--- config.mk ---
export PLATFORM = asap7
export DESIGN_NAME = aes_block_loader
export DESIGN_NICKNAME = d
export VERILOG_FILES = /design/src/rtl/aes_pkg.sv /design/src/rtl/aes_word_packer.sv /design/src/rtl/aes_block_loader.sv
export SDC_FILE = /design/constraint.sdc
export NUM_CORES = 1
export LEC_CHECK = 0
export BUFFER_PORTS_ARGS = -buffer_cell BUFx4_ASAP7_75t_R
export CAP_MARGIN = 20
export CELL_PAD_IN_SITES_DETAIL_PLACEMENT = 1
export CELL_PAD_IN_SITES_GLOBAL_PLACEMENT = 1
export CORE_MARGIN = 1
export CORE_UTILIZATION = 45
export CORNER = BC
export CTS_CLUSTER_DIAMETER = 30
export DETAILED_ROUTE_END_ITERATION = 12
export GPL_TIMING_DRIVEN = 0
export PLACE_DENSITY_LB_ADDON = 0.1
export RECOVER_POWER = 25
export SLEW_MARGIN = 20
export SYNTH_ARGS = -nofsm -noshare
export SYNTH_HDL_FRONTEND = slang
export SYNTH_SLANG_ARGS = --single-unit
--- constraint.sdc ---
# times in ps, capacitances in fF
create_clock -name clk -period 350 [get_ports clk]
set_clock_uncertainty 10 [all_clocks]
set_input_delay 0 -clock clk [delete_from_list [all_inputs] [get_ports clk]]
set_output_delay 0 -clock clk [all_outputs]
set_load 3 [all_outputs]
--- src/rtl/aes_pkg.sv ---
// Shared AES constants and the input-loader state encoding.
package aes_pkg;

  localparam int unsigned AES_BLOCK_W = 128;
  localparam int unsigned AES_WORD_W  = 32;

  typedef enum logic [1:0] {
    LOAD_KEY,
    LOAD_DATA,
    START,
    WAIT_DONE
  } loader_state_t;

endpackage

--- src/rtl/aes_word_packer.sv ---
// Shift-left assembler: each enabled cycle pushes din into the LSBs so the
// first word ends up in the MSBs once the operand is complete.
module aes_word_packer #(
  parameter int unsigned WORD_W  = 32,
  parameter int unsigned BLOCK_W = 128
) (
  input  logic               clk,
  input  logic               reset,
  input  logic               shift_en,
  input  logic [WORD_W-1:0]  din,
  output logic [BLOCK_W-1:0] dout
);

  logic [BLOCK_W-1:0] r_shift;

  // Operand shift register; holds its value whenever shift_en is low.
  always_ff @(posedge clk) begin
    if (reset) begin
      r_shift <= '0;
    end else if (shift_en) begin
      r_shift <= (r_shift << WORD_W) | BLOCK_W'(din);
    end
  end

  assign dout = r_shift;

endmodule

--- src/rtl/aes_block_loader.sv ---
// Input-side front end of the AES core: gathers key then plaintext words from
// a valid/ready stream, pulses start, and holds the operands until done.
module aes_block_loader
  import aes_pkg::*;
#(
  parameter int unsigned WORD_W  = AES_WORD_W,
  parameter int unsigned BLOCK_W = AES_BLOCK_W
) (
  input  logic               clk,
  input  logic               reset,
  input  logic               in_valid,
  input  logic [WORD_W-1:0]  in_data,
  output logic               in_ready,
  input  logic               done,
  output logic               start,
  output logic [BLOCK_W-1:0] key,
  output logic [BLOCK_W-1:0] plain,
  output logic               busy
);

  localparam int unsigned N_WORDS = BLOCK_W / WORD_W;
  localparam int unsigned CNT_W   = (N_WORDS > 1) ? $clog2(N_WORDS) : 1;

  loader_state_t      r_state;
  logic [CNT_W-1:0]   r_beat;
  logic               r_in_ready;
  logic               r_start;
  logic               r_busy;

  logic               w_accept;
  logic               w_last_beat;
  logic               w_key_shift;
  logic               w_plain_shift;

  assign w_accept      = in_valid && r_in_ready;
  assign w_last_beat   = (r_beat == CNT_W'(N_WORDS - 1));
  assign w_key_shift   = w_accept && (r_state == LOAD_KEY);
  assign w_plain_shift = w_accept && (r_state == LOAD_DATA);

  aes_word_packer #(
    .WORD_W  (WORD_W),
    .BLOCK_W (BLOCK_W)
  ) u_key_packer (
    .clk      (clk),
    .reset    (reset),
    .shift_en (w_key_shift),
    .din      (in_data),
    .dout     (key)
  );

  aes_word_packer #(
    .WORD_W  (WORD_W),
    .BLOCK_W (BLOCK_W)
  ) u_plain_packer (
    .clk      (clk),
    .reset    (reset),
    .shift_en (w_plain_shift),
    .din      (in_data),
    .dout     (plain)
  );

  // Loader FSM with beat counter; in_ready/start/busy are registered here.
  always_ff @(posedge clk) begin
    if (reset) begin
      r_state    <= LOAD_KEY;
      r_beat     <= '0;
      r_in_ready <= 1'b0;
      r_start    <= 1'b0;
      r_busy     <= 1'b0;
    end else begin
      r_start <= 1'b0;
      case (r_state)
        LOAD_KEY: begin
          r_in_ready <= 1'b1;
          if (w_accept) begin
            if (w_last_beat) begin
              r_beat  <= '0;
              r_state <= LOAD_DATA;
            end else begin
              r_beat <= r_beat + CNT_W'(1);
            end
          end
        end
        LOAD_DATA: begin
          r_in_ready <= 1'b1;
          if (w_accept) begin
            if (w_last_beat) begin
              // Drop ready on the same edge so no word slips in behind the block.
              r_beat     <= '0;
              r_state    <= START;
              r_in_ready <= 1'b0;
              r_start    <= 1'b1;
              r_busy     <= 1'b1;
            end else begin
              r_beat <= r_beat + CNT_W'(1);
            end
          end
        end
        START: begin
          // done is deliberately not looked at until WAIT_DONE.
          r_state <= WAIT_DONE;
        end
        WAIT_DONE: begin
          if (done) begin
            r_busy     <= 1'b0;
            r_in_ready <= 1'b1;
            r_state    <= LOAD_KEY;
          end
        end
        default: begin
          r_state    <= LOAD_KEY;
          r_beat     <= '0;
          r_in_ready <= 1'b0;
          r_busy     <= 1'b0;
        end
      endcase
    end
  end

  assign in_ready = r_in_ready;
  assign start    = r_start;
  assign busy     = r_busy;

endmodule

# ---- Word level (Yosys, flattened, before mapping)
# Index checks and enable logic that the tools add are counted.
dict set report totals {
  reg_bits 263
  latch_bits 0
  ramBits 0
  rom_bits 0
  output_inout_bits 259
  n_memories 0
}
dict set report op_classes {
  addsub 1
  n_mul 0
  div 0
  order_cmp 0
  n_eq_ne 9
  shift 0
  mux 16
  n_bitwise 4
  reduce_logical 12
}
# cell count
set op_table {}
lappend op_table {{$or 128x32->128} 2}
lappend op_table {{$mux 2} 6}
lappend op_table {{$ne 2x2->1 const B} 5}
lappend op_table {{$pmux 2 s4} 1}
lappend op_table {{$mux 1} 7}
lappend op_table {{$eq 2x2->1 const B} 3}
lappend op_table {{$reduce_and 5->1} 1}
lappend op_table {{$reduce_and 2->1} 2}
lappend op_table {{$reduce_and 4->1} 1}
lappend op_table {{$logic_and 1x1->1} 3}
lappend op_table {{$pmux 1 s3} 1}
lappend op_table {{$reduce_bool 3->1} 1}
lappend op_table {{$reduce_or 3->1} 1}
lappend op_table {{$add 2x1->2 const B} 1}
lappend op_table {{$eq 2x1->1 const B} 1}
lappend op_table {{$logic_not 2->1} 1}
lappend op_table {{$not 1->1} 2}
lappend op_table {{$pmux 1 s2} 1}
lappend op_table {{$reduce_bool 2->1} 1}
lappend op_table {{$reduce_or 2->1} 1}

# ---- Logic depth before layout (Yosys ltp)
# Gate-level depths: netlist (run 1).
dict set report depth {
  depth_word 4
  ltp_mapped 7
  mapped_depth_nobuf 4
}

# ---- Hierarchy
# A second synthesis (run 1) with hierarchy kept.
dict set report hier_totals {
  cells_unflattened 1213
  area_unflattened_um2 158.776
}
# mod n_inst cells_each area_per_inst_um2 seq_area_each_um2
set modules_own_cells {}
lappend modules_own_cells {aes_word_packer 2 588 77.084 37.325}
lappend modules_own_cells {aes_block_loader 1 37 4.607 2.041}

# ---- Worst setup path before layout (run 1)
# Ideal clock, no wire load.
dict set report synth_path {
  path_kind {flip-flop to flip-flop}
  from {register r_in_ready (netlist: in_ready)}
  to {register u_key_packer.r_shift[59] (netlist: u_key_packer.dout[59])}
  t_arrival_ps 158.6
  required_ps 324.8
  path_slack_ps 166.2
  stages_incl_launch_ff 7
  path_buffers 3
  synth_period_minus_slack_ps 183.8
  path_cell_list {DFFHQNx1 -> INVx3 -> AND4x1 -> BUFx6f -> BUFx6f -> BUFx2 -> OA211x2}
}
dict set report synth_between {
  elab_chain_cells 2
}
# element line_no
set synth_lines {}
lappend synth_lines {{from (decl)} aes_block_loader.sv:26} ;# logic r_in_ready;
lappend synth_lines {{from (signal assigned)} aes_block_loader.sv:67} ;# r_in_ready <= 1'b0;
lappend synth_lines {{from (signal assigned)} aes_block_loader.sv:74} ;# r_in_ready <= 1'b1;
lappend synth_lines {{from (signal assigned)} aes_block_loader.sv:85} ;# r_in_ready <= 1'b1;
lappend synth_lines {{$logic_and 1x1->1} aes_block_loader.sv:35} ;# assign w_accept = in_valid && r_in_ready;
lappend synth_lines {{$logic_and 1x1->1} aes_block_loader.sv:37} ;# assign w_key_shift = w_accept && (r_state == LOAD_KEY);
lappend synth_lines {{to (signal assigned)} aes_word_packer.sv:21} ;# r_shift <= (r_shift << WORD_W) | BLOCK_W'(din);
lappend synth_lines {{to (decl)} aes_word_packer.sv:14} ;# logic [BLOCK_W-1:0] r_shift;
# Every way passes these cells.
# A chain may end at the register's enable or synchronous reset.

# ---- Final worst setup path (run 1)
dict set report layout_path {
  from {register r_state[1]}
  to {register u_plain_packer.r_shift[22] (netlist: u_plain_packer.dout[22])}
}
dict set report layout_between {
  elab_chain_cells 2
}
# element line_no
set layout_lines {}
lappend layout_lines {{from (decl)} aes_block_loader.sv:24} ;# loader_state_t r_state;
lappend layout_lines {{from (signal assigned)} aes_block_loader.sv:65} ;# r_state <= LOAD_KEY;
lappend layout_lines {{from (signal assigned)} aes_block_loader.sv:78} ;# r_state <= LOAD_DATA;
lappend layout_lines {{from (signal assigned)} aes_block_loader.sv:90} ;# r_state <= START;
lappend layout_lines {{$eq 2x1->1} aes_block_loader.sv:38} ;# assign w_plain_shift = w_accept && (r_state == LOAD_DATA);
lappend layout_lines {{$logic_and 1x1->1} aes_block_loader.sv:38}
lappend layout_lines {{to (signal assigned)} aes_word_packer.sv:21}
lappend layout_lines {{to (decl)} aes_word_packer.sv:14}
# Every way passes these cells.

==> reports/results.env, run 1 <==
DIE-HEIGHT_UM=20.30
RSZ0062_AT_GRT='no'
CORE_UM2=330.2
SEQ_POWER_SHARE=0.496
POST-CTS-SETUP-BUFFERS=0
NUMCLOCKSINKS=263
CP_SLOWEST_STAGE_DELAY_PS=42
YS_DOMINANT_REG_CELL='DFFHQNx1_ASAP7_75t_R'
SYNTH.NET_COUNT=1179
HPWL_MM=3.024
NETLIST_AREA_UM2=150.7
SYNTH_LARGEST_TYPE_AREA_FRACTION=0.5090
FLOORPLAN.DIE.WIDTH_UM=20.30
GRT_MAX_DEGREE=15
SETUP_VIOL=0
STATUS='completed'
START_KIND='flip-flop'
VIAS_IN_THE_FIRST_GLOBAL_ROUTE=12036
CLOCK-ROOT-BUFFER='BUFx4_ASAP7_75t_R'
PORT_BUFFERS=294
FINAL_LAYOUT_SIZE_SUFFIX_GT1_FRAC=0.5485
WORSTPATHREQUIRED_PS=406
DR_WL_M4_UM=410
SETUP_TNS_PS=0
SYNTHTOPCELLSBYAREA='DFFHQNx1_ASAP7_75t_R, OA211x2_ASAP7_75t_R, NAND2x1_ASAP7_75t_R'
CRIT_PATH_TOP_DELAY_CELL='DFFHQNx1_ASAP7_75t_R'
NUMBER_OF_BUFFERS_CREATED_BY_CTS=30
CLKSLEWWORSTSETUPHOLDPATHS_PS=12
CTS_TREE='done'
GLOBALPLACE.CONGESTION=0.5678
WORSTSKEWPAIRLATENCY_PS=75
GRT_FIRST_PASS_WIRELENGTH_MM=6.732
CPMOSTUSEDCELL='BUFx6f_ASAP7_75t_R'
INSERTEDDIODECOUNT=0
DR_TOTAL_VIAS=12338
DETAIL_ROUTE.DRC_VIOLATIONS=0
PWR-SHARE-COMB=0.130
DETAIL_ROUTE.VIAS_PER_CELL=6.764
CRIT_PATH_END_KIND='flip-flop'
POSTCTSRESIZEDCELLS=0
AVG_CELL_AREA_SYN_UM2=0.1318
SYNTH_CELL_TYPES=21
ANTENNA_VIOLATING_NETS_POST_ROUTE=0
WL_M3_MM=2.288
OVERFLOW=0
CTS_MAX_PATH_BUFFERS=3
HOLD_VIOLATIONS=0
CP_CELL_SEQUENCE='INVx1 -> OR4x1 -> BUFx6f -> BUFx6f -> NAND2x1 -> OA211x2 -> BUFx2'
YS_SEQ_ELEMENTS=263
DIE_AREA_UM2=412.0
VDD_IR_DROP_MAX_uV=3392
AVGROUTEDWIREPERCELL_UM=2.488
FLOORPLAN.INITIALDENSITY=0.4563
LAYOUT.FILLER_CELLS=2519
POWER.SWITCHING_FRACTION=0.2398
POST_SYNTH_INST_COUNT=1143
P_LEAK_nW=144.5
SYNTH_LARGEST_AREA_CELL='DFFHQNx1_ASAP7_75t_R'
MAXCAPVIOLATIONS=0
CORE.ROWCOUNT=67
IO-PIN-COUNT=295
FINALMAXSLEWVIOLATIONS=0
DPL-INSTANCE-AREA_UM2=184.6
DETAIL_ROUTE.WIRELENGTH.M2_MM=1.651
LAYOUT.CELL_AREA.NON_FILLER_UM2=206.4
WORST-SLEW-PIN-TRANSITION_PS=47.01
GRT.TOTAL_USAGE=0.1299
CRITPATHARRIVALTIME_PS=274
HOLD_WC_PATH_TYPE='primary input to flip-flop'
LAYOUT_MIN_CYCLE_TIME_PS=218.2
FMAX_GHz=4.583
YS.WARNINGS.COUNT=1
PATH_MAX_FANOUT=10
POWER.DENSITY_CELL_AREA_mW_PER_MM2=11770
ASYNCSETRESETFLOPFRACSYNTH=0
TIMING.SETUP.CRITICAL_PATH_CLASS='flip-flop to flip-flop'
PERIOD_UTILIZATION=0.6234
CLOCK_POWER_SHARE=0.374
SLEW_HEADROOM=0.8531
DRT-INITIAL-DRC-COUNT=223
SYNTH_MOST_COMMON_CELL='DFFHQNx1_ASAP7_75t_R'
ROUTED_WIRELENGTH_MM=4.539
TOTAL_SWITCHING_POWER_W=0.0005827
SYNTH_COMMONEST_CELLS='DFFHQNx1_ASAP7_75t_R, INVx1_ASAP7_75t_R, OA211x2_ASAP7_75t_R'
CTS-HOLD-FIX-BUFFERS=199
HTREEDEPTH=1
SYN_TO_FINAL_GROWTH_PCT=37.00
REGISTER_AREA_SHARE_AFTER_SYNTHESIS=0.5090
DETAILEDROUTE.FIRSTPASSITERATIONCOUNT=5
DESIGN.FINAL.NETS=1705
INTERNAL_POWER_W=0.001847
MAX_USED_LAYER='M5'
## placed cells by master, fill, tap and decap left out
master | Yosys | routed
BUFx12_ASAP7_75t_R | 0 | 1
BUFx2_ASAP7_75t_R | 40 | 253
INVx3_ASAP7_75t_R | 1 | 2
DFFHQNx1_ASAP7_75t_R | 263 | 263
AO21x1_ASAP7_75t_R | 1 | 1
OR3x1_ASAP7_75t_R | 2 | 2
AND4x1_ASAP7_75t_R | 1 | 1
OA211x2_ASAP7_75t_R | 258 | 258
OR2x2_ASAP7_75t_R | 32 | 32
NAND2x1_ASAP7_75t_R | 226 | 226
BUFx4_ASAP7_75t_R | 0 | 297
BUFx12f_ASAP7_75t_R | 1 | 1
BUFx6f_ASAP7_75t_R | 18 | 18
OR4x1_ASAP7_75t_R | 4 | 4
XOR2x2_ASAP7_75t_R | 1 | 1
NOR2x1_ASAP7_75t_R | 2 | 2
INVx2_ASAP7_75t_R | 3 | 2
INVx1_ASAP7_75t_R | 259 | 260
AOI21x1_ASAP7_75t_R | 1 | 1
BUFx3_ASAP7_75t_R | 26 | 26
AND2x2_ASAP7_75t_R | 1 | 1
BUFx4f_ASAP7_75t_R | 0 | 7
AND3x1_ASAP7_75t_R | 2 | 2
AOI211x1_ASAP7_75t_R | 1 | 1
BUFx8_ASAP7_75t_R | 0 | 28
## worst max-delay path: cells and delay by family (launching register included)
| kind | cells | cell delay (ps) |
|---|---|---|
| buffers and inverters | 4 | 78 |
| flip-flops | 1 | 42 |
| AO/OA/AOI/OAI | 1 | 21 |
| AND/OR/NAND/NOR | 2 | 51 |
## final timing paths
kind,slack (ps),start,to,cells after the start
setup / recovery,132,r_state[1],u_plain_packer.dout[22],7
hold / removal,4,in_data[10],u_plain_packer.dout[10],7
setup reg to reg,132,r_state[1],u_plain_packer.dout[22],7
hold reg to reg,40,r_beat[0],r_beat[0],2
## cell families (layout without fill, tap and decap cells)
family | after synthesis | count (layout) | synth area share
buffers and inverters | 348 | 895 | 0.1304
DFF | 263 | 263 | 0.5090
xor gates and xnor gates | 1 | 1 | 0.001064
and+or+nand+nor | 270 | 270 | 0.1572
AOI/OAI and AO/OA | 261 | 261 | 0.2022
## per-layer routing
layer | vias up | GRT usage
M1 | 4686 | -
M2 | 6627 | 0.2718
M3 | 803 | 0.2862
M4 | 222 | 0.03742
M5 | 0 | 0.03230
M6 | 0 | 0
M7 | - | 0
## final cells by class
class                           instances  area [um2]  area share
Buffer                                 85       8.077     0.03913
Clock buffer                           52       7.203     0.03489
Clock inverter                          1     0.07290   0.0003532
Inverter                              263       11.56     0.05601
Multi-Input combinational cell        532       54.33      0.2632
Sequential cell                       263       76.69      0.3715
Tap cell                              134       3.907     0.01893
Timing Repair Buffer                  494       44.59      0.2160
## power by group through the flow
stage / combinational [W] / clock, W / sequential (W)
after detailed placement: 0.000271 / 0 / 0.00124
final: 0.000316 / 0.000908 / 0.00121
after CTS: 0.000312 / 0.000909 / 0.00121
after floorplan: 0.000165 / 0 / 0.00124
after global placement: 0.000270 / 0 / 0.00124
after global routing: 0.000328 / 0.000949 / 0.00121
## through the flow
step | util | power, W | hold WS (ps) | instances | setup slack, ps
after global routing | 0.6252 | 0.002485 | 0.4052 | 1824 | 126.9
after global placement | 0.5590 | 0.001510 | 5.837 | 1571 | 150.7
after floorplan | - | 0.001403 | -15.27 | 1143 | 166.2
after detailed placement | 0.5590 | 0.001512 | 5.834 | 1571 | 149.6
final | 0.6252 | 0.002430 | 4.357 | 1824 | 131.8
after CTS | 0.6250 | 0.002427 | 0.1343 | 1823 | 141.9
## flip-flops by register name, summed over array words and instances, names as in the netlist
| register | cells |
|---|---|
| u_key_packer.dout | 128 |
| u_plain_packer.dout | 128 |
| r_beat | 2 |
| r_state | 2 |
| busy | 1 |
| in_ready | 1 |
| start | 1 |
Power figures use the tool's default switching activity.
==> run 2, diff against run 1 <==
Settings changed: CORE_UTILIZATION 45 to 42.
Clock period 350 ps to 224 ps, I/O delays scaled along.
==> reports/results.env, run 2 (same netlist as run 1, synthesis figures left out) <==
MAXCAPVIOLATIONS=0  # unchanged
CORE_UM2=352.1  # +6.6%
LAYOUT.CELL_AREA.NON_FILLER_UM2=205.5  # -0.45%
RSZ0062_AT_GRT='no'
P_LEAK_nW=143.2  # -0.93%
CRITPATHARRIVALTIME_PS=261  # -12 ps
FINALMAXSLEWVIOLATIONS=0  # unchanged
R2R.WORST_PATH.CELLS=6  # -1
VDD_IR_DROP_MAX_uV=5212  # +54%
WORSTPATHREQUIRED_PS=279  # -127 ps
WORST-SLEW-PIN-TRANSITION_PS=45.85  # -1.159 ps
TIMING.SETUP.CRITICAL_PATH_CLASS='flip-flop to flip-flop'
DRT-INITIAL-DRC-COUNT=284  # +27%
GRT_FIRST_PASS_WIRELENGTH_MM=6.618  # -1.7%
TOTAL_SWITCHING_POWER_W=0.0009045  # +55%
DPL-INSTANCE-AREA_UM2=184.7  # about the same
DETAIL_ROUTE.DRC_VIOLATIONS=0  # unchanged
START_KIND='flip-flop'
CORE.ROWCOUNT=69  # +3.0%
LAYOUT_MIN_CYCLE_TIME_PS=206.5  # -11.65 ps
CLKSLEWWORSTSETUPHOLDPATHS_PS=13  # about the same
SYN_TO_FINAL_GROWTH_PCT=36.39
GRT.TOTAL_USAGE=0.1204  # -0.009536
SLEW_HEADROOM=0.8567  # +0.003621
VIAS_IN_THE_FIRST_GLOBAL_ROUTE=11860  # -1.5%
SETUP_TNS_PS=0  # unchanged
DETAIL_ROUTE.WIRELENGTH.M2_MM=1.671  # +1.2%
DIE-HEIGHT_UM=20.94  # +3.2%
TIMING.RR.END='u_plain_packer.dout[106]'
FMAX_GHz=4.842  # +5.6%
COMMONEST_CELLS_AFTER_ROUTING_FILL_AND_TAPS_ASIDE='BUFx4_ASAP7_75t_R, DFFHQNx1_ASAP7_75t_R, INVx1_ASAP7_75t_R'
CTS_TREE='done'
GLOBALPLACE.CONGESTION=0.5685  # +0.12%
R2R_START='r_state[1]'
MULTIINPUTGATEAREA_UM2=54.33  # unchanged
NUMBER_OF_BUFFERS_CREATED_BY_CTS=31  # +3.3%
HPWL_MM=3.087  # +2.1%
INSERTEDDIODECOUNT=0  # unchanged
STARTPOINT='r_state[1]'
PERIOD_UTILIZATION=0.9221  # +0.2987
CRITICAL_PATH.ENDPOINT='u_plain_packer.dout[106]'
SETUP_VIOL=0  # unchanged
INTERNAL_POWER_W=0.002857  # +55%
FINAL_LAYOUT_SIZE_SUFFIX_GT1_FRAC=0.5450  # -0.003500
RRSETUPSLACK_PS=17  # -114 ps
CLOCK-ROOT-BUFFER='BUFx4_ASAP7_75t_R'
WORSTSKEWPAIRLATENCY_PS=74  # about the same
POST-CTS-SETUP-BUFFERS=0  # unchanged
DR_WL_M4_UM=418  # +2.0%
OVERFLOW=0  # unchanged
MOSTFREQUENTLAYOUTCELL='BUFx4_ASAP7_75t_R'
FLOORPLAN.INITIALDENSITY=0.4279  # -0.02842
STATUS='completed'
IO-PIN-COUNT=295  # unchanged
FIN_WORST_HOLD_SLACK_PS=3.640  # -0.7168 ps
HTREEDEPTH=1  # unchanged
LAYOUT.FILLER_CELLS=2580  # +2.4%
NUMCLOCKSINKS=263  # unchanged
CTS_MAX_PATH_BUFFERS=3  # unchanged
CRIT_PATH_END_KIND='flip-flop'
WL_M3_MM=2.191  # -4.2%
DESIGN.FINAL.NETS=1697  # -0.47%
HOLD_VIOLATIONS=0  # unchanged
DIE_AREA_UM2=438.5  # +6.4%
SEQ_POWER_SHARE=0.501  # +0.005
GRT_MAX_DEGREE=15  # unchanged
ANTENNA_VIOLATING_NETS_POST_ROUTE=0  # unchanged
CLOCK_POWER_SHARE=0.366  # -0.008
PWR-SHARE-COMB=0.133  # +0.003
POWER.SWITCHING_FRACTION=0.2405  # +0.0006914
PATH_MAX_FANOUT=10  # unchanged
ROUTED_WIRELENGTH_MM=4.484  # -1.2%
FLOORPLAN.DIE.WIDTH_UM=20.94  # +3.2%
POWER.DENSITY_CELL_AREA_mW_PER_MM2=18300  # +55%
PORT_BUFFERS=294  # unchanged
DETAILEDROUTE.FIRSTPASSITERATIONCOUNT=4  # -1
DR_TOTAL_VIAS=12232  # -0.86%
AVGROUTEDWIREPERCELL_UM=2.471  # -0.72%
DETAIL_ROUTE.VIAS_PER_CELL=6.739  # -0.37%
REGAREA_UM2=76.69  # unchanged
HOLD_WC_PATH_TYPE='primary input to flip-flop'
## run 2: cell count changes in the layout (fill, tap and decap cells not counted), sizes merged
cell	before	now
BUF	631	617
INV	264	265
## run 2: cell type report
cell class              instances  share of cell area
clock inverters                 2           0.0007095
flip-flops and latches        263              0.3732
multi-input cells             532              0.2643
plain buffers                  85             0.03930
repair buffers                485              0.2138
inverters                     263             0.05626
well taps                     138             0.01958
clock buffers                  47             0.03285
## run 2: worst max-delay path, cell delays in order, from the launching register on
cell	delay, ps
DFFHQNx1_ASAP7_75t_R	42
INVx1_ASAP7_75t_R	19
OR4x1_ASAP7_75t_R	41
BUFx3_ASAP7_75t_R	27
BUFx6f_ASAP7_75t_R	21
NAND2x1_ASAP7_75t_R	9
OA211x2_ASAP7_75t_R	20
## run 2: worst min path at each step
stage	from	endpoint	slack, ps	cells past startpoint
floorplan	reset	r_state[1]	-15	1
global placement	reset	r_state[1]	5	2
detailed placement	reset	r_state[1]	6	2
CTS	in_data[3]	u_plain_packer.dout[3]	0.3	7
global route	in_data[9]	u_plain_packer.dout[9]	0.09	7
finish	in_data[6]	u_plain_packer.dout[6]	4	7
## run 2: power groups by stage
stage	sequential (W)	clock [W]	combinational, W
floorplan	0.00193	0	0.000258
global placement	0.00194	0	0.000423
CTS	0.00189	0.00138	0.000496
finish	0.00189	0.00138	0.000500
detailed placement	0.00194	0	0.000425
global route	0.00189	0.00144	0.000521
## run 2: metrics by stage
| stage | power, W | util | instances | worst slack (ps) |
|---|---|---|---|---|
| after global placement | 0.002362 | 0.5246 | 1575 | 22.92 |
| final | 0.003761 | 0.5836 | 1815 | 17.46 |
| after detailed placement | 0.002364 | 0.5246 | 1575 | 22.07 |
| after global routing | 0.003849 | 0.5836 | 1815 | 10.72 |
| after CTS | 0.003759 | 0.5835 | 1814 | 23.85 |
| after floorplan | 0.002193 | - | 1143 | 40.21 |
## run 2: per-layer routing
layer / GRT usage / up-vias / share of wire
M2: 0.2555 / 6611 / 0.37
M7: 0 / - / 0
M5: 0.03175 / 0 / 0.045
M6: 0 / 0 / 0
M3: 0.2562 / 738 / 0.49
M4: 0.04102 / 218 / 0.093
M1: - / 4665 / -
## run 2: timing repair
| item | in CTS | in global routing |
|---|---|---|
| gates resized for setup | 0 | 0 |
| endpoints found under the hold margin | 107 | 1 |
| hold buffers | 190 | 1 |
==> run 3, diff against run 2 <==
--- a/config.mk
+++ b/config.mk
@@ -16,4 +16,5 @@
 export DETAILED_ROUTE_END_ITERATION = 12
 export GPL_TIMING_DRIVEN = 0
+export HOLD_SLACK_MARGIN = 10.0
 export PLACE_DENSITY_LB_ADDON = 0.1
 export RECOVER_POWER = 25
==> constraint.sdc (replaced) <==
# times in ps, capacitances in fF
create_clock -name clk -period 224 [get_ports clk]
set_clock_uncertainty 10 [all_clocks]
set_input_delay 33.6 -clock clk [delete_from_list [all_inputs] [get_ports clk]]
set_output_delay 33.6 -clock clk [all_outputs]
set_load 3 [all_outputs]
==> reports/results.env, run 3 (same netlist as run 1, synthesis figures left out) <==
CTS-HOLD-FIX-BUFFERS=117  # -38%
IO-PIN-COUNT=295  # unchanged
LAYOUT.CELL_AREA.NON_FILLER_UM2=200.8  # -2.3%
TIMING.RR.END='u_key_packer.dout[54]'
SETUP_VIOL=0  # unchanged
RRSETUPSLACK_PS=10  # -7 ps
AVGROUTEDWIREPERCELL_UM=2.417  # -2.2%
FINAL-INSTANCE-COUNT-EXCL-FILL=1754  # -3.4%
ROUTED_WIRELENGTH_MM=4.240  # -5.4%
MOSTFREQUENTLAYOUTCELL='BUFx4_ASAP7_75t_R'
HOLD_WC_PATH_TYPE='primary input to flip-flop'
ANTENNA_VIOLATING_NETS_POST_ROUTE=0  # unchanged
NUMBER_OF_BUFFERS_CREATED_BY_CTS=31  # unchanged
STATUS='completed'
WORSTPATHREQUIRED_PS=281  # +2 ps
WORST-SLEW-PIN-TRANSITION_PS=47.03  # +1.178 ps
OVERFLOW=0  # unchanged
RSZ0062_AT_GRT='no'
DPL-INSTANCE-AREA_UM2=184.7  # unchanged
PERIOD_UTILIZATION=0.9551  # +0.03302
WORSTSKEWPAIRLATENCY_PS=74  # about the same
DETAIL_ROUTE.VIAS_PER_CELL=6.716  # -0.35%
CTS_MAX_PATH_BUFFERS=3  # unchanged
DIE-HEIGHT_UM=20.94  # unchanged
HPWL_MM=3.087  # unchanged
FIN_WORST_HOLD_SLACK_PS=13.71  # +10.07 ps
PORT_BUFFERS=294  # unchanged
CORE_UM2=352.1  # unchanged
FINAL_LAYOUT_SIZE_SUFFIX_GT1_FRAC=0.5278  # -0.01717
MULTIINPUTGATEAREA_UM2=54.33  # unchanged
CRIT_PATH_END_KIND='flip-flop'
INSERTEDDIODECOUNT=0  # unchanged
CP_SLOWEST_STAGE_DELAY_PS=53  # +11 ps
SETUP_TNS_PS=0  # unchanged
FINALMAXSLEWVIOLATIONS=0  # unchanged
CRITPATHARRIVALTIME_PS=271  # +10 ps
START_KIND='flip-flop'
TIMING.SETUP.CRITICAL_PATH_CLASS='flip-flop to flip-flop'
PATH_MAX_FANOUT=10  # unchanged
REGAREA_UM2=76.69  # unchanged
HOLD_VIOLATIONS=0  # unchanged
DETAIL_ROUTE.DRC_VIOLATIONS=0  # unchanged
VDD_IR_DROP_MAX_uV=5538  # +6.2%
DESIGN.FINAL.NETS=1636  # -3.6%
SYN_TO_FINAL_GROWTH_PCT=33.28
PLACEMENT_STAGE_WORST_SETUP_SLACK_PS=17.43  # -4.635 ps
DP.CELLS=1575  # unchanged
DETAILEDROUTE.FIRSTPASSITERATIONCOUNT=5  # +1
CTS_TREE='done'
GRT.TOTAL_USAGE=0.1105  # -0.009850
NUMCLOCKSINKS=263  # unchanged
SETUP_SLACK_PS=10.06  # -7.397 ps
CLOCK_POWER_SHARE=0.369  # +0.003
CLOCK-ROOT-BUFFER='BUFx4_ASAP7_75t_R'
CLKSLEWWORSTSETUPHOLDPATHS_PS=13  # about the same
STARTPOINT='in_ready'
POSTCTSRESIZEDCELLS=0  # unchanged
DRT-INITIAL-DRC-COUNT=227  # -20%
R2R_START='in_ready'
POWER.DENSITY_CELL_AREA_mW_PER_MM2=18500  # +1.1%
DIE_AREA_UM2=438.5  # unchanged
POST-CTS-SETUP-BUFFERS=0  # unchanged
CPMOSTUSEDCELL='BUFx2_ASAP7_75t_R'
COMMONEST_CELLS_AFTER_ROUTING_FILL_AND_TAPS_ASIDE='BUFx4_ASAP7_75t_R, DFFHQNx1_ASAP7_75t_R, INVx1_ASAP7_75t_R'
CP_CELL_SEQUENCE='INVx3 -> AND4x1 -> BUFx2 -> BUFx2 -> BUFx2 -> OA211x2'
MAXCAPVIOLATIONS=0  # unchanged
CORE.ROWCOUNT=69  # unchanged
FMAX_GHz=4.674  # -3.5%
R2R.WORST_PATH.CELLS=6  # unchanged
POWER.SWITCHING_FRACTION=0.2383  # -0.002148
GRT_FIRST_PASS_WIRELENGTH_MM=6.129  # -7.4%
TOTAL_SWITCHING_POWER_W=0.0008853  # -2.1%
PWR-SHARE-COMB=0.124  # -0.009
VIAS_IN_THE_FIRST_GLOBAL_ROUTE=11223  # -5.4%
CRITICAL_PATH.ENDPOINT='u_key_packer.dout[54]'
SLEW_HEADROOM=0.8530  # -0.003681
LAYOUT_MIN_CYCLE_TIME_PS=213.9  # +7.397 ps
GRT_MAX_DEGREE=15  # unchanged
P_LEAK_nW=140.8  # -1.6%
FLOORPLAN.INITIALDENSITY=0.4279  # unchanged
GLOBALPLACE.CONGESTION=0.5685  # unchanged
SEQ_POWER_SHARE=0.507  # +0.006
FLOORPLAN.DIE.WIDTH_UM=20.94  # unchanged
LAYOUT.FILLER_CELLS=2562  # -0.70%
HTREEDEPTH=1  # unchanged
DR_TOTAL_VIAS=11780  # -3.7%
CRIT_PATH_TOP_DELAY_CELL='DFFHQNx1_ASAP7_75t_R'
INTERNAL_POWER_W=0.002830  # -0.95%
-- run 3: changes by cell type in the layout (fill, tap and decap cells not counted), sizes merged --
| cell | delta |
|---|---|
| BUF | -61 |
-- run 3: cell type report --
class,count,area share
buffer,85,0.03899
clock buffer,47,0.03362
clock inverter,2,0.0007261
inverter,263,0.05758
multi-input combinational,532,0.2705
sequential,263,0.3819
tap,138,0.02004
timing repair buffer,424,0.1966
-- run 3: routing by layer --
metal  global-route usage  routed length [um]  part of all wire  vias up
M1                      -                   -                 -     4543
M2                 0.2500                1660              0.39     6405
M4                0.04093                 390             0.092      200
M7                      0                   0                 0        -
M6                      0                   0                 0        0
M5                0.02663                 184             0.043        0
M3                 0.2218                2004              0.47      632
-- run 3: worst min-delay path by stage --
stage                      startpoint                 endpoint  cells after the start
after global placement           busy                     busy                      1
after CTS                 in_data[21]  u_plain_packer.dout[21]                      5
after global routing      in_data[25]  u_plain_packer.dout[25]                      5
final                     in_data[26]  u_plain_packer.dout[26]                      5
after floorplan                 reset               r_state[1]                      1
after detailed placement         busy                     busy                      1
-- run 3: worst max-delay path, delay by kind of cell (launching register included) --
kind | cells | cell delay [ps]
AOI/OAI and AO/OA | 1 | 24
buffers and inverters | 4 | 91
DFF | 1 | 53
and+or+nand+nor | 1 | 22
-- run 3: power by group through the flow --
stage	Clock, W	Combinational, W	Sequential [W]
2_1_floorplan	0	0.000258	0.00193
3_3_place_gp	0	0.000423	0.00194
3_5_place_dp	0	0.000425	0.00194
4_1_cts	0.00138	0.000459	0.00189
5_1_grt	0.00144	0.000481	0.00189
6_report	0.00137	0.000461	0.00188
-- run 3: per-stage QoR --
step                  util  total power, W
global route        0.5703        0.003804
finish              0.5703        0.003715
CTS                 0.5684        0.003722
floorplan                -        0.002193
global placement    0.5246        0.002362
detailed placement  0.5246        0.002364
